--- src/rtl/writeback_l6.sv ---
// L6 writeback stage: round-robin arbitration over the X__W pipes into one W register,
// which drives the register-file write and commit message. Optional bypass ports: WRITEBACK_L6_BYPASS_EN.
module writeback_l6 #(
   parameter int p_num_pipes    = 2,
   parameter int p_seq_num_bits = 5
) (
   input  logic                                          clk,
   input  logic                                          rst,
   input  logic [p_num_pipes-1:0]                        X_val,
   output logic [p_num_pipes-1:0]                        X_rdy,
   input  logic [p_num_pipes-1:0][31:0]                  X_pc,
   input  logic [p_num_pipes-1:0][p_seq_num_bits-1:0]    X_seq_num,
   input  logic [p_num_pipes-1:0][4:0]                   X_waddr,
   input  logic [p_num_pipes-1:0][31:0]                  X_wdata,
   input  logic [p_num_pipes-1:0]                        X_wen,
   output logic                                          rf_wen,
   output logic [4:0]                                    rf_waddr,
   output logic [31:0]                                   rf_wdata,
   output logic                                          commit_val,
   input  logic                                          commit_rdy,
   output logic [31:0]                                   commit_pc,
   output logic [p_seq_num_bits-1:0]                     commit_seq_num,
   output logic [4:0]                                    commit_waddr,
   output logic [31:0]                                   commit_wdata,
   output logic                                          commit_wen
`ifdef WRITEBACK_L6_BYPASS_EN
   ,
   output logic                                          fwd_val,
   output logic [4:0]                                    fwd_waddr,
   output logic [31:0]                                   fwd_wdata
`endif
);

   localparam int PW = (p_num_pipes > 1) ? $clog2(p_num_pipes) : 1;

   logic                      r_val;
   logic [31:0]               r_pc;
   logic [p_seq_num_bits-1:0] r_seq_num;
   logic [4:0]                r_waddr;
   logic [31:0]               r_wdata;
   logic                      r_wen;
   logic [PW-1:0]             r_ptr;

   logic                      w_can_accept;
   logic                      w_any;
   logic [p_num_pipes-1:0]    w_grant;
   logic [PW-1:0]             w_sel;
   logic [PW-1:0]             w_ptr_nxt;
   logic                      w_xfer;
   logic                      w_eff_wen;

   // Rotating priority in two passes: pipes at or above ptr first, then the wrapped-around ones.
   // NOTE: every signal driven here gets a default first, so no path leaves it unassigned (no latch).
   always_comb begin
      w_grant = '0;
      w_any   = 1'b0;
      w_sel   = '0;
      for (int i = 0; i < p_num_pipes; i++) begin
         if (!w_any && X_val[i] && (PW'(i) >= r_ptr)) begin
            w_grant[i] = 1'b1;
            w_any      = 1'b1;
            w_sel      = PW'(i);
         end
      end
      for (int i = 0; i < p_num_pipes; i++) begin
         if (!w_any && X_val[i] && (PW'(i) < r_ptr)) begin
            w_grant[i] = 1'b1;
            w_any      = 1'b1;
            w_sel      = PW'(i);
         end
      end
   end

   assign w_can_accept = !r_val || commit_rdy;
   assign X_rdy        = w_grant & {p_num_pipes{w_can_accept}};
   assign w_xfer       = w_any && w_can_accept;
   assign w_ptr_nxt    = (w_sel == PW'(p_num_pipes - 1)) ? '0 : w_sel + 1'b1;

   // NOTE: sequential state uses non-blocking assignments so every register samples pre-edge values.
   always_ff @(posedge clk or posedge rst) begin
      if (rst) begin
         r_val     <= 1'b0;
         r_pc      <= '0;
         r_seq_num <= '0;
         r_waddr   <= '0;
         r_wdata   <= '0;
         r_wen     <= 1'b0;
         r_ptr     <= '0;
      end else if (w_xfer) begin
         r_val     <= 1'b1;
         r_pc      <= X_pc[w_sel];
         r_seq_num <= X_seq_num[w_sel];
         r_waddr   <= X_waddr[w_sel];
         r_wdata   <= X_wdata[w_sel];
         r_wen     <= X_wen[w_sel];
         r_ptr     <= w_ptr_nxt;
      end else if (commit_rdy) begin
         r_val     <= 1'b0;
      end
   end

   // Writes to x0 still commit but never reach the register file.
   assign w_eff_wen      = r_wen && (r_waddr != 5'd0);

   assign commit_val     = r_val;
   assign commit_pc      = r_pc;
   assign commit_seq_num = r_seq_num;
   assign commit_waddr   = r_waddr;
   assign commit_wdata   = r_wdata;
   assign commit_wen     = w_eff_wen;

   assign rf_wen         = r_val && commit_rdy && w_eff_wen;
   assign rf_waddr       = r_waddr;
   assign rf_wdata       = r_wdata;

`ifdef WRITEBACK_L6_BYPASS_EN
   assign fwd_val        = r_val && w_eff_wen;
   assign fwd_waddr      = r_waddr;
   assign fwd_wdata      = r_wdata;
`endif

endmodule

--- config.mk ---
export PLATFORM = asap7
export DESIGN_NAME = writeback_l6
export DESIGN_NICKNAME = d
export VERILOG_FILES = /design/src/rtl/writeback_l6.sv
export SDC_FILE = /design/constraint.sdc
export NUM_CORES = 1
export LEC_CHECK = 0
export BUFFER_PORTS_ARGS = -buffer_cell BUFx4_ASAP7_75t_R
export CAP_MARGIN = 0
export CORE_ASPECT_RATIO = 0.5
export CORE_MARGIN = 2.5
export CORE_UTILIZATION = 50
export CORNER = TC
export DETAILED_ROUTE_END_ITERATION = 8
export GPL_TIMING_DRIVEN = 0
export HOLD_SLACK_MARGIN = 10.0
export MAX_ROUTING_LAYER = M5
export PLACE_DENSITY = 0.83
export SLEW_MARGIN = 25
export SYNTH_ARGS = -nofsm -noshare
export SYNTH_HDL_FRONTEND = slang
export SYNTH_SLANG_ARGS = --single-unit
--- constraint.sdc ---
# times in ps, capacitances in fF
create_clock -name clk -period 310 [get_ports clk]
set_clock_uncertainty 20 [all_clocks]
set_input_delay 0 -clock clk [delete_from_list [all_inputs] [get_ports clk]]
set_output_delay 0 -clock clk [all_outputs]
set_load 0.5 [all_outputs]
==> impl_metrics.json, run 1 <==
{
  "cts_max_path_buffers": 2,
  "place_inst": 1041,
  "timing.repair.worst_endpoint_type": "primary output",
  "toolErrorMsg": "[ERROR DPL-0033] detailed placement checks failed during check placement.",
  "cts_made_buffers": 9,
  "synth_common_cells": "152 x INVx1, 77 x DFFASRHQNx1, 76 x AO21x1, 76 x NAND2x1",
  "yosysMostFrequentCell": "INVx1",
  "cts_sinks": 77,
  "yosys_most_used_dff": "DFFASRHQNx1",
  "yosysTopAreaCell": "DFFASRHQNx1",
  "pin_count": 271,
  "yosysSeqAreaShare": 0.378,
  "gp_routability_congestion": 0.611,
  "cts-htree-levels": 3,
  "lastStage": "5_1_grt",
  "syn_area_sq_um": 77.1,
  "synth_top_area_frac": 0.378,
  "grt_max_degree": 34,
  "dp.final_hpwl_um": 2090,
  "status": "stopped before the end",
  "async_reset_ff_frac": 1.00,
  "start_util": 0.527,
  "portBuffers": 269,
  "cts_root_buffer": "BUFx4",
  "yosys_warnings": 1,
  "die_width_um": 22.6,
  "avgSynthCellArea_sq_um": 0.122,
  "synth_cells": 632,
  "row_count": 31,
  "die_h_um": 13.8,
  "synthTopCellsByArea": "DFFASRHQNx1 38%, AOI22x1 14%, OA21x2 9.9%",
  "yosys.cell_types.count": 23,
  "postGrtWorstEndpoint": "X_rdy[1]",
  "ys_seq_elements": 77
}
## logic make-up after synthesis
kind of cell,count (synthesis),share of synthesized area
AO/OA/AOI/OAI,232,0.337
buffers and inverters,240,0.191
flip-flops,77,0.378
other,1,0.000567
AND/OR/NAND/NOR,82,0.0934
## per-stage QoR
stage / TNS, ps / instance area, sq um / setup WS (ps)
floorplan: 0 / 80.5 / 70.7
global placement: -19.2 / 110 / -1.33
detailed placement: 0 / 110 / 53.5
CTS: 0 / 127 / 2.07
## repair_timing
action                                  4_1_cts
resized for setup                             1
hold buffers                                212
endpoints found under the setup margin        1
endpoints found under the hold margin       154
setup buffers                                 0
==> inputs of run 2 (changes only) <==
CORE_ASPECT_RATIO = default   (was 0.5)
CORE_UTILIZATION = 40   (was 50)
HOLD_SLACK_MARGIN = default   (was 10.0)
MAX_ROUTING_LAYER = default   (was M5)
PLACE_DENSITY = default   (was 0.83)
PLACE_DENSITY_LB_ADDON = 0.15   (was default)
==> run 2 against run 1 <==
  * The flow now finishes without violations
  * Synthesized cell count unchanged
  * Area after synthesis is the same
==> impl_metrics.json, run 2 <==
{
  "cts-htree-levels": 3,
  "timing.final.ws_setup_ps": 10.5,
  "min_path_cells": 5,
  "hold_end": "commit_val",
  "final_common_cell": "BUFx2",
  "path_class": "flop to output port",
  "area_growth_pct": 92.4,
  "hold_viol": 0,
  "avgSynthCellArea_sq_um": 0.122,
  "tightest_slew_ps": 105,
  "cts_root_buffer": "BUFx4",
  "core_area_sq_um": 187,
  "clkTransAtPathRegs_ps": 24,
  "yosysSeqAreaShare": 0.378,
  "setup_viol": 0,
  "grt_pass1_wl_um": 4080,
  "drt_iter0_markers": 118,
  "power_switching_share": 0.327,
  "vias_per_cell": 5.78,
  "cap_violations": 0,
  "grt_max_degree": 30,
  "num_antenna_cells": 0,
  "cts_tree": "done",
  "pin_count": 271,
  "cts_sinks": 77,
  "synthTopCellsByArea": "DFFASRHQNx1 38%, AOI22x1 14%, OA21x2 9.9%",
  "synth_common_cells": "152 x INVx1, 77 x DFFASRHQNx1, 76 x AO21x1, 76 x NAND2x1",
  "routed_wirelength_um": 3130,
  "pre_cts_ws_ps": 50.3,
  "rsz0062_at_grt": "false",
  "p_seq_frac": 0.312,
  "synth_top_area_frac": 0.378,
  "holdWs_ps": 3.53,
  "critPathRequiredTime_ps": 290,
  "synth_cells": 632,
  "fin_crit_sh": 0.966,
  "worst-path-max-fanout": 10,
  "gp_routability_congestion": 0.560,
  "status": "finished clean",
  "drc": 0,
  "fin_nets": 1631,
  "r2r_cells": 7,
  "portBuffers": 269,
  "reg2reg_from": "r_ptr",
  "p_clk_frac": 0.152,
  "fin_util": 0.795,
  "drtPass1Iterations": 4,
  "end_kind": "output port",
  "p_sw_uw": 379,
  "row_count": 50,
  "cts_made_buffers": 9,
  "min-delay-start": "X_val[0]",
  "layout_common_cells": "552 x BUFx2, 278 x BUFx4, 151 x INVx1, 77 x DFFASRHQNx1, 77 x TIEHIx1",
  "clk_latency_ps": 64,
  "overflow": 0,
  "leakagePower_nw": 121,
  "async_reset_ff_frac": 1.00,
  "yosys_most_used_dff": "DFFASRHQNx1",
  "hold_class": "input port to flop",
  "die_h_um": 18.9,
  "syn_area_sq_um": 77.1,
  "slew_viol_final": 0,
  "num_vias": 9138,
  "start_util": 0.413,
  "ys_seq_elements": 77,
  "die-area_sq_um": 357,
  "max_slew_margin": 0.672,
  "yosys_warnings": 1,
  "drive_above_1_share": 0.635,
  "yosysMostFrequentCell": "INVx1",
  "die_width_um": 18.9,
  "max_freq_mhz": 3340,
  "p_int_uw": 779,
  "ff2ff_setup_slack_ps": 17,
  "cts_max_path_buffers": 2,
  "yosys.cell_types.count": 23,
  "dp.final_hpwl_um": 2070,
  "period_needed_ps": 300,
  "n_fill_cell": 841,
  "startpoint_type": "flop",
  "vdd_drop_max_mv": 3.10,
  "cp.arrival_ps": 280,
  "ant_nets": 0,
  "power_frac_comb": 0.535,
  "wl_per_cell_um": 1.98,
  "r2r-end": "commit_pc[8]",
  "grt_pass1_vias": 7572,
  "power_density_nw_per_um2": 7800,
  "grt.total_usage": 0.0906,
  "yosysTopAreaCell": "DFFASRHQNx1"
}
-- run 2: logic make-up (layout without fill, tap and decap cells) --
kind of cell,count (synthesis),after routing,synth area share
AOI/OAI and AO/OA,232,232,0.337
buffers and inverters,240,1012,0.191
other,1,77,0.000567
and+or+nand+nor,82,82,0.0934
DFF,77,77,0.378
-- run 2: worst max-delay path, stage by stage, from the launching register on --
cell and delay, ps:
DFFASRHQNx1 64, BUFx6f 26, OAI22x1 25, BUFx6f 25, BUFx4f 28, AOI21x1 14
BUFx4 28
-- run 2: how the worst max path moves through the flow --
stage | from | to | slack, ps
after floorplan | r_ptr | commit_wdata[27] | 71
after global placement | rst | commit_seq_num[3] | -6
after detailed placement | r_ptr | commit_pc[2] | 50
after CTS | commit_val | X_rdy[0] | 7
after global routing | commit_val | X_rdy[0] | 2
final | commit_val | X_rdy[0] | 10
-- run 2: timing repair --
item                                   in CTS  in global routing
hold buffers                              221                263
endpoints found under the hold margin     128                 75
setup buffers                               1                  1
pin swaps                                   0                  1
gates resized for setup                     2                  0
setup endpoints to repair                   1                  1
-- run 2: area by class of cell --
type	instances	area [sq um]	share of cell area
Sequential cell	77	29.2	0.197
Clock inverter	4	0.292	0.00196
Tap cell	100	2.92	0.0196
Tie cell	77	3.37	0.0227
Timing Repair Buffer	757	63.6	0.428
Multi-Input combinational cell	314	33.2	0.224
Inverter	152	6.68	0.0450
Buffer	88	8.09	0.0545
Clock buffer	11	1.17	0.00786
-- run 2: power groups by stage --
stage / sequential [mW] / clock [mW] / combinational (mW)
5_1_grt: 0.364 / 0.187 / 0.649
3_5_place_dp: 0.368 / 0 / 0.473
2_1_floorplan: 0.363 / 0 / 0.252
4_1_cts: 0.361 / 0.177 / 0.544
6_report: 0.362 / 0.176 / 0.620
3_3_place_gp: 0.369 / 0 / 0.468
-- run 2: through the flow --
step	cells	TNS [ps]	power (mW)	instance area [sq um]
finish	1580	0	1.16	148
detailed placement	1079	0	0.840	112
floorplan	708	0	0.615	80.5
CTS	1316	0	1.08	129
global route	1580	0	1.20	148
global placement	1077	-210	0.837	111
-- run 2: metal layers --
| layer | up-vias | wire, um | track usage |
|---|---|---|---|
| M5 | 0 | 273 | 0.0692 |
| M6 | 0 | 0 | 0 |
| M7 | - | 0 | 0 |
| M2 | 4682 | 935 | 0.167 |
| M3 | 710 | 1480 | 0.157 |
| M1 | 3584 | - | - |
| M4 | 162 | 447 | 0.0599 |
Note: power is estimated with default switching activity, not from simulation.
==> inputs of run 3 (changes only) <==
CORE_UTILIZATION = 50   (was 40)
==> run 3 against run 2 <==
  * The run now fails in 5_1_grt
  * Area after synthesis unchanged
  * Synthesized cell count unchanged
==> impl_metrics.json, run 3 <==
{
  "avgSynthCellArea_sq_um": 0.122,
  "timing.repair.worst_endpoint_type": "primary output",
  "ys_seq_elements": 77,
  "portBuffers": 269,
  "yosys_warnings": 1,
  "gp_routability_congestion": 0.567,
  "synth_top_area_frac": 0.378,
  "status": "stopped before the end",
  "yosys.cell_types.count": 23,
  "async_reset_ff_frac": 1.00,
  "cts_root_buffer": "BUFx4",
  "synth_cells": 632,
  "yosys_most_used_dff": "DFFASRHQNx1",
  "die_width_um": 17.4,
  "grt_max_degree": 33,
  "cts_made_buffers": 9,
  "synthTopCellsByArea": "DFFASRHQNx1 38%, AOI22x1 14%, OA21x2 9.9%",
  "yosysTopAreaCell": "DFFASRHQNx1",
  "pin_count": 271,
  "syn_area_sq_um": 77.1,
  "yosysMostFrequentCell": "INVx1",
  "toolErrorMsg": "[ERROR DPL-0033] detailed placement checks failed during check placement.",
  "cts_sinks": 77,
  "dp.final_hpwl_um": 2000,
  "cts-htree-levels": 3,
  "lastStage": "5_1_grt",
  "yosysSeqAreaShare": 0.378,
  "row_count": 45,
  "postGrtWorstEndpoint": "X_rdy[0]",
  "start_util": 0.513,
  "synth_common_cells": "152 x INVx1, 77 x DFFASRHQNx1, 76 x AO21x1, 76 x NAND2x1",
  "cts_max_path_buffers": 2,
  "die_h_um": 17.4
}
run 3: cell counts after synthesis:
No cell type changed its count.
run 3: stage by stage:
| step | TNS [ps] | setup WS, ps | instances | area (sq um) |
|---|---|---|---|---|
| after detailed placement | 0 | 53.4 | 1069 | 111 |
| after CTS | 0 | 9.65 | 1305 | 129 |
| after global placement | -0.210 | -0.0807 | 1067 | 111 |
| after floorplan | 0 | 70.7 | 708 | 80.5 |
run 3: kinds of logic after synthesis:
kind of cell           count (synthesis)  synth area share
and+or+nand+nor                       82            0.0934
other                                  1          0.000567
DFF                                   77             0.378
buffers and inverters                240             0.191
AOI/OAI and AO/OA                    232             0.337
run 3: what timing repair did:
item	in CTS
setup endpoints to repair	1
gates resized for setup	1
hold buffers	219
pin swaps	0
endpoints found under the hold margin	122
setup buffers	1
